`config.mk`:
```
export PLATFORM = asap7
export DESIGN_NAME = pit_channel_scheduler
export DESIGN_NICKNAME = d
export VERILOG_FILES = /design/src/rtl/pit_pkg.sv /design/src/rtl/pit_rr_arbiter.sv /design/src/rtl/pit_channel_scheduler.sv
export SDC_FILE = /design/constraint.sdc
export NUM_CORES = 1
export LEC_CHECK = 0
export ABC_AREA = 1
export BUFFER_PORTS_ARGS = -buffer_cell BUFx4_ASAP7_75t_R
export CAP_MARGIN = 5
export CORE_ASPECT_RATIO = 1.4
export CORE_MARGIN = 2
export CORE_UTILIZATION = 25
export CORNER = BC
export CTS_BUF_LIST = BUFx16f_ASAP7_75t_R
export DETAILED_ROUTE_END_ITERATION = 7
export PLACE_DENSITY = 0.48
export SLEW_MARGIN = 15
export SYNTH_ARGS = -nofsm -noshare
export SYNTH_HDL_FRONTEND = slang
export SYNTH_SLANG_ARGS = --single-unit
```
`constraint.sdc`:
```
# times in ps, capacitances in fF
create_clock -name clk -period 710 [get_ports clk]
set_clock_uncertainty 10 [all_clocks]
set_input_delay 35.5 -clock clk [delete_from_list [all_inputs] [get_ports clk]]
set_output_delay 35.5 -clock clk [all_outputs]
set_load 0.5 [all_outputs]
```
`src/rtl/pit_pkg.sv`:
```
// Shared types and constants for the minipit channel scheduler.
// Register addresses and control-byte bit positions follow the timer's config port.
package pit_pkg;

    typedef enum logic [2:0] {
        ST_IDLE,
        ST_CLR,
        ST_W_CFG,
        ST_W_HI,
        ST_W_LO,
        ST_WAIT_ARM,
        ST_DONE
    } pit_state_t;

    localparam logic [1:0] CFG_ADDR_CTRL = 2'b00;
    localparam logic [1:0] CFG_ADDR_HI   = 2'b01;
    localparam logic [1:0] CFG_ADDR_LO   = 2'b10;

    localparam int CTRL_DIV_BIT = 7;
    localparam int CTRL_REP_BIT = 6;

endpackage

```
`src/rtl/pit_rr_arbiter.sv`:
```
// Round-robin arbiter: one-hot grant from the first valid requester at or after the pointer.
// The pointer advances past the winner on every accepted grant.
module pit_rr_arbiter #(
    parameter int NUM_REQ = 4,
    localparam int ID_W = $clog2(NUM_REQ)
) (
    input  logic               clk,
    input  logic               reset,
    input  logic [NUM_REQ-1:0] req_valid,
    input  logic               enable,
    output logic [NUM_REQ-1:0] grant,
    output logic [ID_W-1:0]    win_id,
    output logic               any_grant
);

    localparam logic [ID_W:0]   NUM_REQ_W = (ID_W+1)'(NUM_REQ);
    localparam logic [ID_W-1:0] LAST_ID   = ID_W'(NUM_REQ - 1);

    logic [ID_W-1:0] ptr;
    logic [ID_W:0]   slot;
    logic [ID_W-1:0] idx;

    // Scan from the pointer with wrap; the first hit wins.
    always_comb begin
        grant     = '0;
        win_id    = '0;
        any_grant = 1'b0;
        slot      = '0;
        idx       = '0;
        for (int k = 0; k < NUM_REQ; k++) begin
            slot = {1'b0, ptr} + (ID_W+1)'(k);
            if (slot >= NUM_REQ_W) begin
                slot = slot - NUM_REQ_W;
            end
            idx = slot[ID_W-1:0];
            if (enable && !any_grant && req_valid[idx]) begin
                grant[idx] = 1'b1;
                win_id     = idx;
                any_grant  = 1'b1;
            end
        end
    end

    always_ff @(posedge clk) begin
        if (reset) begin
            ptr <= '0;
        end else if (any_grant) begin
            ptr <= (win_id == LAST_ID) ? '0 : win_id + 1'b1;
        end
    end

endmodule

```
`src/rtl/pit_channel_scheduler.sv`:
```
// Shares one minipit timer among NUM_REQ requesters: arbitrate, reset the timer,
// replay the 3-beat config write, confirm arming, then route the timer IRQ to the owner.
module pit_channel_scheduler
    import pit_pkg::*;
#(
    parameter int NUM_REQ     = 4,
    parameter int ARM_TIMEOUT = 4,
    localparam int ID_W = $clog2(NUM_REQ)
) (
    input  logic                  clk,
    input  logic                  reset,
    input  logic [NUM_REQ-1:0]    req_valid,
    input  logic [16*NUM_REQ-1:0] req_count,
    input  logic [NUM_REQ-1:0]    req_divider,
    input  logic [NUM_REQ-1:0]    req_repeat,
    output logic [NUM_REQ-1:0]    req_grant,
    output logic                  busy,
    output logic                  done_valid,
    output logic [ID_W-1:0]       done_id,
    output logic                  done_err,
    output logic                  timer_rst,
    output logic                  cfg_we,
    output logic [1:0]            cfg_addr,
    output logic [7:0]            cfg_data,
    input  logic                  timer_armed,
    input  logic                  timer_irq,
    output logic [NUM_REQ-1:0]    irq_out,
    output logic [ID_W-1:0]       owner_id,
    output logic                  owner_valid
);

    localparam int          TO_W    = $clog2(ARM_TIMEOUT + 1);
    localparam logic [TO_W-1:0] TO_LAST = TO_W'(ARM_TIMEOUT - 1);

    pit_state_t      state;
    pit_state_t      state_next;
    logic            arb_enable;
    logic            any_grant;
    logic [ID_W-1:0] win_id;
    logic [15:0]     lat_count;
    logic            lat_div;
    logic            lat_rep;
    logic [TO_W-1:0] to_cnt;
    logic            arm_expired;

    // Grants only while idle and never during the reset cycle itself.
    assign arb_enable  = (state == ST_IDLE) && !reset;
    assign arm_expired = (to_cnt == TO_LAST);

    pit_rr_arbiter #(
        .NUM_REQ (NUM_REQ)
    ) u_arbiter (
        .clk       (clk),
        .reset     (reset),
        .req_valid (req_valid),
        .enable    (arb_enable),
        .grant     (req_grant),
        .win_id    (win_id),
        .any_grant (any_grant)
    );

    always_ff @(posedge clk) begin
        if (reset) begin
            state <= ST_IDLE;
        end else begin
            state <= state_next;
        end
    end

    always_comb begin
        state_next = state;
        case (state)
            ST_IDLE:     if (any_grant) state_next = ST_CLR;
            ST_CLR:      state_next = ST_W_CFG;
            ST_W_CFG:    state_next = ST_W_HI;
            ST_W_HI:     state_next = ST_W_LO;
            ST_W_LO:     state_next = ST_WAIT_ARM;
            ST_WAIT_ARM: if (timer_armed || arm_expired) state_next = ST_DONE;
            ST_DONE:     state_next = ST_IDLE;
            default:     state_next = ST_IDLE;
        endcase
    end

    always_comb begin
        busy       = (state != ST_IDLE);
        done_valid = 1'b0;
        timer_rst  = 1'b0;
        cfg_we     = 1'b0;
        cfg_addr   = CFG_ADDR_CTRL;
        cfg_data   = 8'h00;
        case (state)
            ST_CLR: timer_rst = 1'b1;
            ST_W_CFG: begin
                cfg_we                 = 1'b1;
                cfg_addr               = CFG_ADDR_CTRL;
                cfg_data[CTRL_DIV_BIT] = lat_div;
                cfg_data[CTRL_REP_BIT] = lat_rep;
            end
            ST_W_HI: begin
                cfg_we   = 1'b1;
                cfg_addr = CFG_ADDR_HI;
                cfg_data = lat_count[15:8];
            end
            ST_W_LO: begin
                cfg_we   = 1'b1;
                cfg_addr = CFG_ADDR_LO;
                cfg_data = lat_count[7:0];
            end
            ST_DONE: done_valid = 1'b1;
            default: ;
        endcase
    end

    // Ownership drops at grant so an IRQ from the outgoing configuration is never routed.
    always_ff @(posedge clk) begin
        if (reset) begin
            lat_count   <= '0;
            lat_div     <= 1'b0;
            lat_rep     <= 1'b0;
            done_id     <= '0;
            done_err    <= 1'b0;
            owner_id    <= '0;
            owner_valid <= 1'b0;
            to_cnt      <= '0;
            irq_out     <= '0;
        end else begin
            irq_out <= (owner_valid && timer_irq) ? (NUM_REQ'(1) << owner_id) : '0;
            case (state)
                ST_IDLE: begin
                    if (any_grant) begin
                        lat_count   <= req_count[16*win_id +: 16];
                        lat_div     <= req_divider[win_id];
                        lat_rep     <= req_repeat[win_id];
                        done_id     <= win_id;
                        owner_valid <= 1'b0;
                    end
                end
                ST_W_LO: to_cnt <= '0;
                ST_WAIT_ARM: begin
                    if (timer_armed) begin
                        owner_id    <= done_id;
                        owner_valid <= 1'b1;
                        done_err    <= 1'b0;
                    end else if (arm_expired) begin
                        done_err <= 1'b1;
                    end else begin
                        to_cnt <= to_cnt + 1'b1;
                    end
                end
                default: ;
            endcase
        end
    end

endmodule

```
`asap7_excerpts/config.mk`:
```
# Excerpt of asap7/config.mk
# A value set with ?= is a default, which the design's own settings replace.
export DONT_USE_CELLS          = *x1p*_ASAP7* *xp*_ASAP7*
export DONT_USE_CELLS          += SDF* ICG*
export PLACE_DENSITY ?= 0.60
export MIN_ROUTING_LAYER       ?= M2
export MIN_CLK_ROUTING_LAYER   ?= M4
export MAX_ROUTING_LAYER       ?= M7
```
`asap7_excerpts/tech.lef`:
```
# Excerpt of asap7/lef/asap7_tech_1x_201209.lef
LAYER M2
  TYPE ROUTING ;
  DIRECTION HORIZONTAL ;
  WIDTH 0.018 ;
  PITCH 0.045 0.036 ;
END M2
LAYER M3
  TYPE ROUTING ;
  DIRECTION VERTICAL ;
  PITCH 0.036 ;
  WIDTH 0.018 ;
END M3
LAYER M4
  TYPE ROUTING ;
  DIRECTION HORIZONTAL ;
  PITCH 0.048 ;
  WIDTH 0.024 ;
END M4
LAYER M5
  TYPE ROUTING ;
  DIRECTION VERTICAL ;
  PITCH 0.048 ;
  WIDTH 0.024 ;
END M5
LAYER M6
  TYPE ROUTING ;
  DIRECTION HORIZONTAL ;
  PITCH 0.064 ;
  WIDTH 0.032 ;
END M6
LAYER M7
  TYPE ROUTING ;
  DIRECTION VERTICAL ;
  PITCH 0.064 ;
  WIDTH 0.032 ;
  TYPE ROUTING ;
  DIRECTION VERTICAL ;
END M7
# Excerpt of asap7/lef/asap7sc7p5t_28_R_1x_220121a.lef
SITE asap7sc7p5t
  CLASS CORE ;
  SIZE 0.054 BY 0.270 ;
END asap7sc7p5t
```
`asap7_excerpts/setRC.tcl`:
```
# Excerpt of asap7/setRC.tcl
# Resistance in kohm and capacitance in fF, per um of wire. Final timing uses extracted values instead.
set_layer_rc -layer M2 -resistance 4.62311E-02 -capacitance 1.84542E-01
set_layer_rc -layer M3 -resistance 3.63251E-02 -capacitance 1.53955E-01
set_layer_rc -layer M4 -resistance 2.03083E-02 -capacitance 1.89434E-01
set_layer_rc -layer M5 -resistance 1.93005E-02 -capacitance 1.71593E-01
set_layer_rc -layer M6 -resistance 1.18619E-02 -capacitance 1.76146E-01
set_layer_rc -layer M7 -resistance 1.25311E-02 -capacitance 1.47030E-01
set_wire_rc -signal -resistance 3.23151E-02 -capacitance 1.73323E-01
set_wire_rc -clock -resistance 5.13971E-02 -capacitance 1.44549E-01
```
`asap7_excerpts/cells.lib`:
```
/* Excerpt of the cell library that the flow read, with its values unchanged. Cells: for some kinds
   of gate, the type with the most instances after synthesis (run 1). It also covers part of the
   worst setup path after synthesis (run 1). Some of that path's arcs have their delay table, with
   only the index points near the path's slews and loads. Of an arc's conditions, only those that
   set its delay on the path are kept. All files have the units and conditions of the first. Other
   cells, attributes and tables are omitted. */
/* asap7/lib/NLDM/asap7sc7p5t_AO_RVT_FF_nldm_211120.lib.gz */
library (asap7sc7p5t_AO_RVT_FF_nldm_211120) {
  delay_model : table_lookup;
  capacitive_load_unit (1,ff);
  leakage_power_unit : "1pW";
  time_unit : "1ps";
  voltage_unit : "1V";
  input_threshold_pct_fall : 50;
  input_threshold_pct_rise : 50;
  nom_temperature : 0;
  nom_voltage : 0.77;
  output_threshold_pct_fall : 50;
  output_threshold_pct_rise : 50;
  slew_lower_threshold_pct_fall : 10;
  slew_lower_threshold_pct_rise : 10;
  slew_upper_threshold_pct_fall : 90;
  slew_upper_threshold_pct_rise : 90;
  operating_conditions (PVT_0P77V_0C) {
    process : 1;
    temperature : 0;
    voltage : 0.77;
  }
  cell (AOI21x1_ASAP7_75t_R) {
    area : 0.11664;
    leakage_power () {
      value : 80.7926;
    }
    pin (Y) {
      direction : output;
      function : "(!A1 * !B) + (!A2 * !B)";
    }
    pin (A1) {
      direction : input;
      capacitance : 1.23979;
      rise_capacitance : 1.22328;
      fall_capacitance : 1.23979;
    }
    pin (A2) {
      direction : input;
      capacitance : 1.08977;
      rise_capacitance : 1.08884;
      fall_capacitance : 1.08977;
    }
    pin (B) {
      direction : input;
      capacitance : 1.24162;
      rise_capacitance : 1.24162;
      fall_capacitance : 1.23913;
    }
  }
}
/* asap7/lib/NLDM/asap7sc7p5t_INVBUF_RVT_FF_nldm_220122.lib.gz */
library (asap7sc7p5t_INVBUF_RVT_FF_nldm_211120) {
  lu_table_template (delay_template_7x7_x1) {
    variable_1 : input_net_transition;
    variable_2 : total_output_net_capacitance;
  }
  cell (BUFx6f_ASAP7_75t_R) {
    area : 0.1458;
    pin (Y) {
      direction : output;
      function : "A";
      timing () {
        related_pin : "A";
        timing_sense : positive_unate;
        timing_type : combinational;
        cell_rise (delay_template_7x7_x1) {
          index_1 ("20, 40, 80");
          index_2 ("5.76, 11.52");
          values ( \
            "17.0001, 19.9247", \
            "20.5212, 23.5191", \
            "25.1298, 28.2278" \
          );
        }
      }
    }
    pin (A) {
      direction : input;
      capacitance : 1.33316;
      rise_capacitance : 1.33316;
      fall_capacitance : 1.32962;
    }
  }
  cell (INVx1_ASAP7_75t_R) {
    area : 0.04374;
    leakage_power () {
      value : 32.6162;
    }
    pin (Y) {
      direction : output;
      function : "!A";
      timing () {
        related_pin : "A";
        timing_sense : negative_unate;
        timing_type : combinational;
        cell_fall (delay_template_7x7_x1) {
          index_1 ("10, 20, 40, 80");
          index_2 ("2.88, 5.76");
          values ( \
            "11.3697, 17.9746", \
            "14.3589, 21.2492", \
            "18.6943, 27.2499", \
            "24.021, 35.6269" \
          );
        }
      }
    }
    pin (A) {
      direction : input;
      capacitance : 0.683716;
      rise_capacitance : 0.683678;
      fall_capacitance : 0.683716;
    }
  }
}
/* asap7/lib/NLDM/asap7sc7p5t_OA_RVT_FF_nldm_211120.lib.gz */
library (asap7sc7p5t_OA_RVT_FF_nldm_211120) {
  lu_table_template (delay_template_7x7_x1) {
    variable_1 : input_net_transition;
    variable_2 : total_output_net_capacitance;
  }
  cell (OAI21x1_ASAP7_75t_R) {
    area : 0.11664;
    pin (Y) {
      direction : output;
      function : "(!A1 * !A2) + (!B)";
      timing () {
        related_pin : "B";
        timing_sense : negative_unate;
        timing_type : combinational;
        when : "(!A1 * A2)";
        cell_rise (delay_template_7x7_x1) {
          index_1 ("20, 40");
          index_2 ("1.44, 2.88, 5.76, 11.52");
          values ( \
            "9.28714, 12.1151, 16.6274, 24.3531", \
            "12.2873, 16.1448, 22.1334, 31.2917" \
          );
        }
      }
    }
    pin (A1) {
      direction : input;
      capacitance : 1.23921;
      rise_capacitance : 1.23921;
      fall_capacitance : 1.22492;
    }
    pin (A2) {
      direction : input;
      capacitance : 1.07892;
      rise_capacitance : 1.07761;
      fall_capacitance : 1.07892;
    }
    pin (B) {
      direction : input;
      capacitance : 1.37889;
      rise_capacitance : 1.37827;
      fall_capacitance : 1.37889;
    }
  }
}
/* asap7/lib/NLDM/asap7sc7p5t_SIMPLE_RVT_FF_nldm_211120.lib.gz */
library (asap7sc7p5t_SIMPLE_RVT_FF_nldm_250407) {
  lu_table_template (delay_template_7x7) {
    variable_1 : input_net_transition;
    variable_2 : total_output_net_capacitance;
  }
  cell (NAND2x1_ASAP7_75t_R) {
    area : 0.08748;
    pin (Y) {
      direction : output;
      function : "(!A) + (!B)";
      timing () {
        related_pin : "B";
        timing_sense : negative_unate;
        timing_type : combinational;
        cell_rise (delay_template_7x7) {
          index_1 ("20, 40, 80");
          index_2 ("0.72, 1.44");
          values ( \
            "10.0462, 12.84", \
            "13.3297, 16.99", \
            "18.2496, 23.0692" \
          );
        }
      }
    }
    pin (A) {
      direction : input;
      capacitance : 1.07898;
      rise_capacitance : 1.07898;
      fall_capacitance : 1.04531;
    }
    pin (B) {
      direction : input;
      capacitance : 1.08055;
      rise_capacitance : 1.07894;
      fall_capacitance : 1.08055;
    }
  }
  cell (NOR2x1_ASAP7_75t_R) {
    area : 0.08748;
    cell_leakage_power : 45.8729;
    leakage_power () {
      value : 45.8729;
    }
    pin (Y) {
      direction : output;
      function : "(!A * !B)";
      timing () {
        related_pin : "B";
        timing_sense : negative_unate;
        timing_type : combinational;
        cell_fall (delay_template_7x7) {
          index_1 ("10, 20, 40");
          index_2 ("1.44, 2.88, 5.76");
          values ( \
            "9.07232, 12.5792, 19.3799", \
            "11.4265, 15.6103, 22.5113", \
            "14.5169, 20.0074, 28.5541" \
          );
        }
      }
    }
    pin (A) {
      direction : input;
      capacitance : 1.08944;
      rise_capacitance : 1.05275;
      fall_capacitance : 1.08944;
    }
    pin (B) {
      direction : input;
      capacitance : 1.10419;
      rise_capacitance : 1.10419;
      fall_capacitance : 1.10223;
    }
  }
}
/* asap7/lib/NLDM/asap7sc7p5t_SEQ_RVT_FF_nldm_220123.lib */
library (asap7sc7p5t_SEQ_RVT_FF_nldm_220123) {
  lu_table_template (delay_template_7x7) {
    variable_1 : input_net_transition;
    variable_2 : total_output_net_capacitance;
  }
  cell (DFFHQNx1_ASAP7_75t_R) {
    area : 0.2916;
    leakage_power () {
      value : 150.698;
    }
    pin (QN) {
      direction : output;
      function : "IQN";
      timing () {
        related_pin : "CLK";
        timing_sense : non_unate;
        timing_type : rising_edge;
        cell_fall (delay_template_7x7) {
          index_1 ("5, 10, 20");
          index_2 ("2.88, 5.76");
          values ( \
            "41.5655, 50.4255", \
            "43.095, 51.954", \
            "45.8049, 54.6668" \
          );
        }
      }
    }
    pin (CLK) {
      direction : input;
      capacitance : 0.52201;
      rise_capacitance : 0.517449;
      fall_capacitance : 0.52201;
    }
    pin (D) {
      direction : input;
      capacitance : 0.62135;
      rise_capacitance : 0.62135;
      fall_capacitance : 0.619256;
    }
    ff (IQN,IQNN) {
      clocked_on : "CLK";
      next_state : "!D";
    }
  }
}
```
Cells and area after synthesis (run 1), for the excerpt's cell types
- cells by type (library cell ; count ; area of all instances (µm²)):
    INVx1 ; 67 ; 2.931
    AOI21x1 ; 64 ; 7.465
    NOR2x1 ; 38 ; 3.324
    DFFHQNx1 ; 36 ; 10.498
    OAI21x1 ; 30 ; 3.499
    NAND2x1 ; 17 ; 1.487
    BUFx6f ; 5 ; 0.729
    other types (24) ; 141 ; 16.621
    total ; 398 ; 46.554

Slew, load and delay along the worst setup path after synthesis (run 1)
OpenSTA, ideal clock, no wires.
- path kind: reg2out
- launch clock arrival: 0.0 ps
- arcs (library cell ; arc ; transitions ; input slew (ps) ; fanout ; load (fF) ; cell delay (ps)):
    DFFHQNx1 ; CLK to QN ; rise to fall ; 0.0 ; 6 ; 4.74 ; 45.7
    NAND2x1 ; A to Y ; fall to rise ; 33.4 ; 2 ; 2.21 ; 20.6
    NOR2x1 ; B to Y ; rise to fall ; 23.9 ; 3 ; 3.51 ; 18.0
    NAND2x2 ; B to Y ; fall to rise ; 23.4 ; 5 ; 5.04 ; 17.2
    INVx1 ; A to Y ; rise to fall ; 24.7 ; 3 ; 4.14 ; 18.6
    OAI21x1 ; B to Y ; fall to rise ; 24.9 ; 3 ; 5.42 ; 17.4
    NOR2x1 ; B to Y ; rise to fall ; 37.3 ; 3 ; 2.82 ; 19.2
    NAND2x1 ; B to Y ; fall to rise ; 24.5 ; 1 ; 1.09 ; 12.3
    AOI21x1 ; A2 to Y ; rise to fall ; 13.8 ; 1 ; 1.33 ; 8.8
    BUFx6f ; A to Y ; fall to fall ; 15.5 ; 10 ; 12.48 ; 19.8
    NOR2x2 ; A to Y ; fall to rise ; 14.1 ; 5 ; 4.99 ; 13.7
    INVx2 ; A to Y ; rise to fall ; 26.2 ; 2 ; 2.86 ; 10.7
    NOR2x2 ; B to Y ; fall to rise ; 13.0 ; 10 ; 11.13 ; 21.3
    BUFx6f ; A to Y ; rise to rise ; 36.6 ; 10 ; 10.30 ; 22.3
- arrival time: 265.7 ps
- required time: 664.5 ps
- setup slack: 398.8 ps

==> results.ini, run 1 <==
[outcome]
outcome = finished, final reports clean

[worst_setup_path]
path_cells = XOR2x2, INVx3, NOR2x1, OAI21x1, NAND3x2, NOR3x1, NOR2x1, NOR2x2, BUFx4
end_kind = primary output
critPathLaunchType = flop
worstPathBufferInverterCount = 2
slowest_delay_ps = 90
critPathMostFrequentCell = NOR2x1
crit_slowest_cell = DFFHQNx1
crit_cells = 9
cpLargestDelayFamily = simple AND/OR/NAND/NOR gates
worstRegToRegCells = 10
r2r_slack_ps = 251
worstPathArrival_ps = 480
critPathKind = reg2out
r2r_end = lat_count[13]
crit_required_ps = 665
reg2reg_from = u_arbiter.ptr[0]
critPathMaxFanout = 20

[layout]
area_growth_pct = 31.3
fin_cells = 609
fin_nets = 570
layout_commonest_cell = BUFx4
layout-drive-gt1-share_pct = 29.9
diodes = 0
final_cell_mix = 107 x BUFx4, 67 x INVx1, 64 x AOI21x1, 38 x NOR2x1, 36 x DFFHQNx1

[sta]
drv_slew = 0
report.final.setup_viol = 0
fin_crit_sh_pct = 74.0
period_minus_slack_ps = 525
rsz0062_at_grt = false
relSlewSlack_pct = 37.9
worst_pin_slew_ps = 199
hold_violations = 0
setup-tns-final_ps = 0
timing.fmax_mhz = 1900

[clocking]
tritoncts = built
worstSkewPairLatency_ps = 32
cts_inserted_buffers = 5
postCtsSetupBuffers = 0
clockBufferDepth = 2
clockRootBuffer = BUFx16f
htreeDepth = 2
cts.sinks = 36
cts_hold_buf = 0
clk_pin_slew_worst_paths_ps = 8
ctsResizeCount = 0

[power_and_ir_drop]
power_switching_mw = 0.388
p_leak_nw = 35.3
power_density_nw_per_um2 = 12600
p_int_mw = 0.383
sw_frac_of_total_pct = 50.3
max-vdd-ir-drop_v = 0.00331
p_comb_share_pct = 69.1
power_mw = 0.771
power_frac_clock_pct = 12.9
power_frac_seq_pct = 18.0

[floorplanning]
core_um2 = 182
fp-row-count = 59
dieWidth_um = 15.5
die_y_um = 20.1
io_pins = 108
die_area_um2 = 313
initial_core_util_pct = 25.5

[route]
highest_layer = M5
drcViolationCount = 0
dr_wl_m4_um = 102
wl_m2_um = 450
ant_nets = 0
drt-total-wl_um = 1240
viasPerCell = 5.78
wl_per_cell_um = 2.04
drt-initial-drc-count = 41
first_pass_iters = 4
vias = 3518
wl_m3_um = 578

[yosys]
avgSynthCellArea_um2 = 0.117
syn_nets = 478
yosysTopAreaCellShare_pct = 22.5
synth_cell_types = 31
ys_top_cells_by_area = DFFHQNx1 23%, AOI21x1 16%, OAI21x1 7.5%
yosysSeqAreaShare_pct = 22.5
synth_area_leader_cell = DFFHQNx1
syn_area_um2 = 46.6
synth-seq-cells = 36
synthCells = 398
yosysWarnings = 1

[placement]
place_congestion = 0.523
port_buffers = 107
hpwl_um = 1080
dp_cells = 599

[min_path]
min_path_cells = 3
hold_path.startpoint = req_divider[2]
hold_class = in2reg
whs_endpoint = lat_div

[global_route]
gr-total-overflow = 0
grt_pass1_wl_um = 1920
grt_pass1_vias = 3582
gr-usage-all-layers_pct = 4.85
grt_max_degree = 41

[run]
cap_violations = 0

tightest hold or removal path, delay by kind of cell:
family,cells,cell delay (ps)
buffers and inverters,1,16
AOI/OAI and AO/OA,2,15
Yosys cell counts (all sizes together):
library cell,count
OA21,7
OAI21,30
AO21,25
AND5,4
AO221,2
AND3,10
INV,72
NAND2,18
AND4,2
AND2,5
OR3,1
OA211,5
BUF,25
NAND3,21
OR5,1
XOR2,1
AO22,6
NOR3,22
NOR2,40
AOI21,64
DFFHQN,36
OR4,1
layout make-up:
cell class,count,area (um2)
Inverter,72,3.25
Clock inverter,3,0.190
Clock buffer,5,1.60
Tap cell,118,3.44
Timing Repair Buffer,110,11.6
Fill cell,905,121
Multi-Input combinational cell,265,30.5
Sequential cell,36,10.5
sequential cells by signal, indices dropped and copies added (netlist names):
signal and cells:
done_id 2, to_cnt 3, irq_out 4, u_arbiter.ptr 2, owner_id 2, lat_count 16
lat_rep 1, lat_div 1, state 3, done_err 1, owner_valid 1
power groups by stage:
stage          Clock [mW]  Combinational (mW)  Sequential (mW)
6_report           0.0995               0.533            0.139
5_1_grt             0.103               0.565            0.140
4_1_cts             0.100               0.547            0.139
3_5_place_dp            0               0.547            0.141
3_3_place_gp            0               0.540            0.141
2_1_floorplan           0               0.464            0.131
metal layers:
layer | global-route usage [%] | vias to the layer above
M1 | - | 1506
M2 | 9.51 | 1793
M3 | 9.25 | 155
M4 | 1.98 | 64
M5 | 3.17 | 0
M6 | 0 | 0
M7 | 0 | -
how the worst max path moves through the flow:
stage | start | to
global placement | u_arbiter.ptr[0] | req_grant[2]
finish | u_arbiter.ptr[0] | req_grant[2]
global route | u_arbiter.ptr[0] | req_grant[2]
CTS | u_arbiter.ptr[0] | req_grant[2]
floorplan | state[0] | req_grant[2]
detailed placement | u_arbiter.ptr[0] | req_grant[2]
metrics by stage:
step	instance area, um2	hold slack, ps	utilization [%]	worst slack, ps
after floorplan	46.6	30.1	-	399
after global placement	58.6	34.2	32.1	170
after detailed placement	58.9	34.1	32.3	218
after CTS	60.7	13.6	33.3	182
after global routing	61.1	14.4	33.5	164
final	61.1	14.7	33.5	185
cell families (layout without fill, tap and decap cells):
group | count (synthesis) | in the layout | synth area share [%]
xor gates and xnor gates | 1 | 1 | 0.345
and+or+nand+nor | 125 | 125 | 31.9
buffers and inverters | 97 | 190 | 11.9
AOI/OAI and AO/OA | 139 | 139 | 33.4
DFF | 36 | 36 | 22.5
Note: power is estimated with default switching activity, not from simulation.
==> run 2: changes to the inputs <==
Settings changed: ABC_AREA 1 to 0, PLACE_DENSITY 0.48 to 0.5.
Clock period 710 ps to 482 ps, I/O delays scaled along.
==> run 2 against run 1 <==
Effect of this change: synthesized cell count decreased by 12%; global-route usage increased by 0.21 points; critical endpoint unchanged; routed wire length increased by 0.24%; critical path type unchanged; combinational power decreased by 29%; core utilization decreased by 0.091 points; via count increased by 1.1%; register-to-register slack got worse by 130 ps; final cell count decreased by 10%; power decreased by 6.7%; largest power group unchanged; worst setup slack got worse by 120 ps; worst hold slack got worse by 7.1 ps; clock-buffer cell count unchanged.
==> results.ini, run 2 <==
[outcome]
outcome = finished, final reports clean

[worst_setup_path]
end_kind = primary output
critPathLaunchType = flop
critPathKind = reg2out
worstPathArrival_ps = 384  ; -96 ps
crit_required_ps = 448  ; -217 ps
critPathMaxFanout = 23  ; +15%

[floorplanning]
initial_core_util_pct = 25.5  ; about the same
io_pins = 108  ; unchanged
core_um2 = 164  ; -10%
fp-row-count = 56  ; -5.1%
dieWidth_um = 14.9  ; -3.8%
die_area_um2 = 289  ; -7.7%
die_y_um = 19.3  ; -4.1%

[sta]
rsz0062_at_grt = false
worst_pin_slew_ps = 138  ; -60.3 ps
drv_slew = 0  ; unchanged
setup-tns-final_ps = 0  ; unchanged
timing.fmax_mhz = 2390
relSlewSlack_pct = 56.7  ; +19 points
layout_setup_ws_ps = 64.3  ; -120 ps
hold_violations = 0  ; unchanged
fin_crit_sh_pct = 86.7
holdWs_ps = 7.62  ; -7.07 ps
period_minus_slack_ps = 418
report.final.setup_viol = 0  ; unchanged

[layout]
area_growth_pct = 30.9
diodes = 0  ; unchanged
layout_commonest_cell = BUFx4
layout-drive-gt1-share_pct = 38.9  ; +9.0 points
fin_nets = 514  ; -9.8%
final_core_utilization_pct = 33.4  ; -0.091 points
largest_register = lat_count
fin_area_um2 = 54.9  ; -10%
largest_reg_flops = 16  ; unchanged
final_cell_mix = 107 x BUFx4, 46 x INVx1, 36 x DFFHQNx1, 32 x AO21x1
top_regs = lat_count (16), irq_out (4)
fin_cells = 546  ; -10%

[power_and_ir_drop]
power_frac_seq_pct = 27.7  ; +9.7 points
p_leak_nw = 34.9  ; -1.1%
p_int_mw = 0.443  ; +15%
power_switching_mw = 0.277  ; -29%
sw_frac_of_total_pct = 38.5  ; -12 points
max-vdd-ir-drop_v = 0.00382  ; +16%
power_density_nw_per_um2 = 13100  ; +3.9%
power_mw = 0.719  ; -6.7%
p_comb_share_pct = 52.5  ; -17 points
power_frac_clock_pct = 19.8  ; +6.9 points

[clocking]
cts_hold_buf = 0  ; unchanged
postCtsSetupBuffers = 0  ; unchanged
tritoncts = built
clockRootBuffer = BUFx16f
cts.sinks = 36  ; unchanged
worstSkewPairLatency_ps = 31  ; about the same
htreeDepth = 2  ; unchanged
ctsResizeCount = 0  ; unchanged
cts_inserted_buffers = 5  ; unchanged
clockBufferDepth = 2  ; unchanged
clk_pin_slew_worst_paths_ps = 8  ; about the same

[route]
dr_wl_m4_um = 111  ; +8.8%
drt-initial-drc-count = 82  ; +100%
ant_nets = 0  ; unchanged
viasPerCell = 6.51  ; +13%
vias = 3556  ; +1.1%
first_pass_iters = 4  ; unchanged
wl_m2_um = 430  ; -4.4%
drcViolationCount = 0  ; unchanged
wl_m3_um = 575  ; -0.52%
wl_per_cell_um = 2.28  ; +12%
drt-total-wl_um = 1250  ; +0.24%

[yosys]
synth_area_leader_cell = DFFHQNx1
yosysTopAreaCellShare_pct = 25.0  ; +2.5 points
yosys_most_used_dff = DFFHQNx1
synthTopCellsByCount = 45 x INVx1, 36 x DFFHQNx1, 32 x AO21x1
yosysWarnings = 1  ; unchanged
synth_cell_types = 31  ; unchanged
async_flop_share_pct = 0  ; unchanged
synth-seq-cells = 36  ; unchanged
ys_top_cells_by_area = DFFHQNx1 25%, AOI221x1 8.8%, AO21x1 6.7%
synthCells = 350  ; -12%
syn_nets = 430  ; -10%
syn_area_um2 = 41.9  ; -10%
yosysSeqAreaShare_pct = 25.0  ; +2.5 points
yosysMostFrequentCell = INVx1
avgSynthCellArea_um2 = 0.120  ; +2.4%

[placement]
dp_cells = 539  ; -10%
hpwl_um = 1020  ; -5.2%
placed_area_um2 = 53.2  ; -9.7%
dpl_worst_slack_ps = 104  ; -114 ps
place_congestion = 0.557  ; +6.5%
port_buffers = 107  ; unchanged

[global_route]
grt_max_degree = 56  ; +37%
grt_pass1_vias = 3479  ; -2.9%
grt_pass1_wl_um = 1860  ; -2.9%
gr-total-overflow = 0  ; unchanged
gr-usage-all-layers_pct = 5.06  ; +0.21 points

[min_path]
hold_class = in2reg

[run]
cap_violations = 0  ; unchanged

-- run 2: routing by layer --
layer / vias to the layer above / global-route usage [%]
M1: 1437 / -
M5: 2 / 3.25
M4: 77 / 2.28
M6: 0 / 0
M7: - / 0
M2: 1867 / 9.27
M3: 173 / 10.1
-- run 2: logic make-up (layout without fill, tap and decap cells) --
group,after synthesis,count (layout),share of synthesized area [%]
and+or+nand+nor,93,93,21.4
buffers and inverters,78,162,12.3
DFF,36,36,25.0
AOI/OAI and AO/OA,143,143,41.2
-- run 2: final timing paths --
kind / cells after the start / end / slack [ps] / from
setup reg to reg: 8 / lat_count[11] / 117 / u_arbiter.ptr[0]
hold / removal: 3 / lat_count[5] / 8 / req_count[37]
hold reg to reg: 1 / to_cnt[1] / 27 / to_cnt[1]
setup / recovery: 8 / req_grant[2] / 64 / u_arbiter.ptr[0]
-- run 2: power by group through the flow --
| stage | logic (mW) | clock network, mW | registers (mW) |
|---|---|---|---|
| after floorplan | 0.338 | 0 | 0.188 |
| after global placement | 0.379 | 0 | 0.202 |
| after CTS | 0.381 | 0.144 | 0.200 |
| after detailed placement | 0.380 | 0 | 0.202 |
| after global routing | 0.397 | 0.148 | 0.202 |
| final | 0.378 | 0.142 | 0.199 |
-- run 2: worst max-delay path, cell delays in order (launching register included) --
cell      delay [ps]
DFFHQNx1          75
NAND2x1           37
OAI21x1           15
OR3x1             25
OR4x1             26
AO21x1            49
NAND2x2           66
AND2x2            26
BUFx4             17
-- run 2: area by class of cell --
| class | instances | area [um2] |
|---|---|---|
| sequential | 36 | 10.5 |
| inverter | 45 | 1.97 |
| multi-input combinational | 236 | 26.3 |
| timing repair buffer | 110 | 11.2 |
| tap | 112 | 3.27 |
| clock buffer | 5 | 1.60 |
| fill | 839 | 109 |
| clock inverter | 2 | 0.102 |
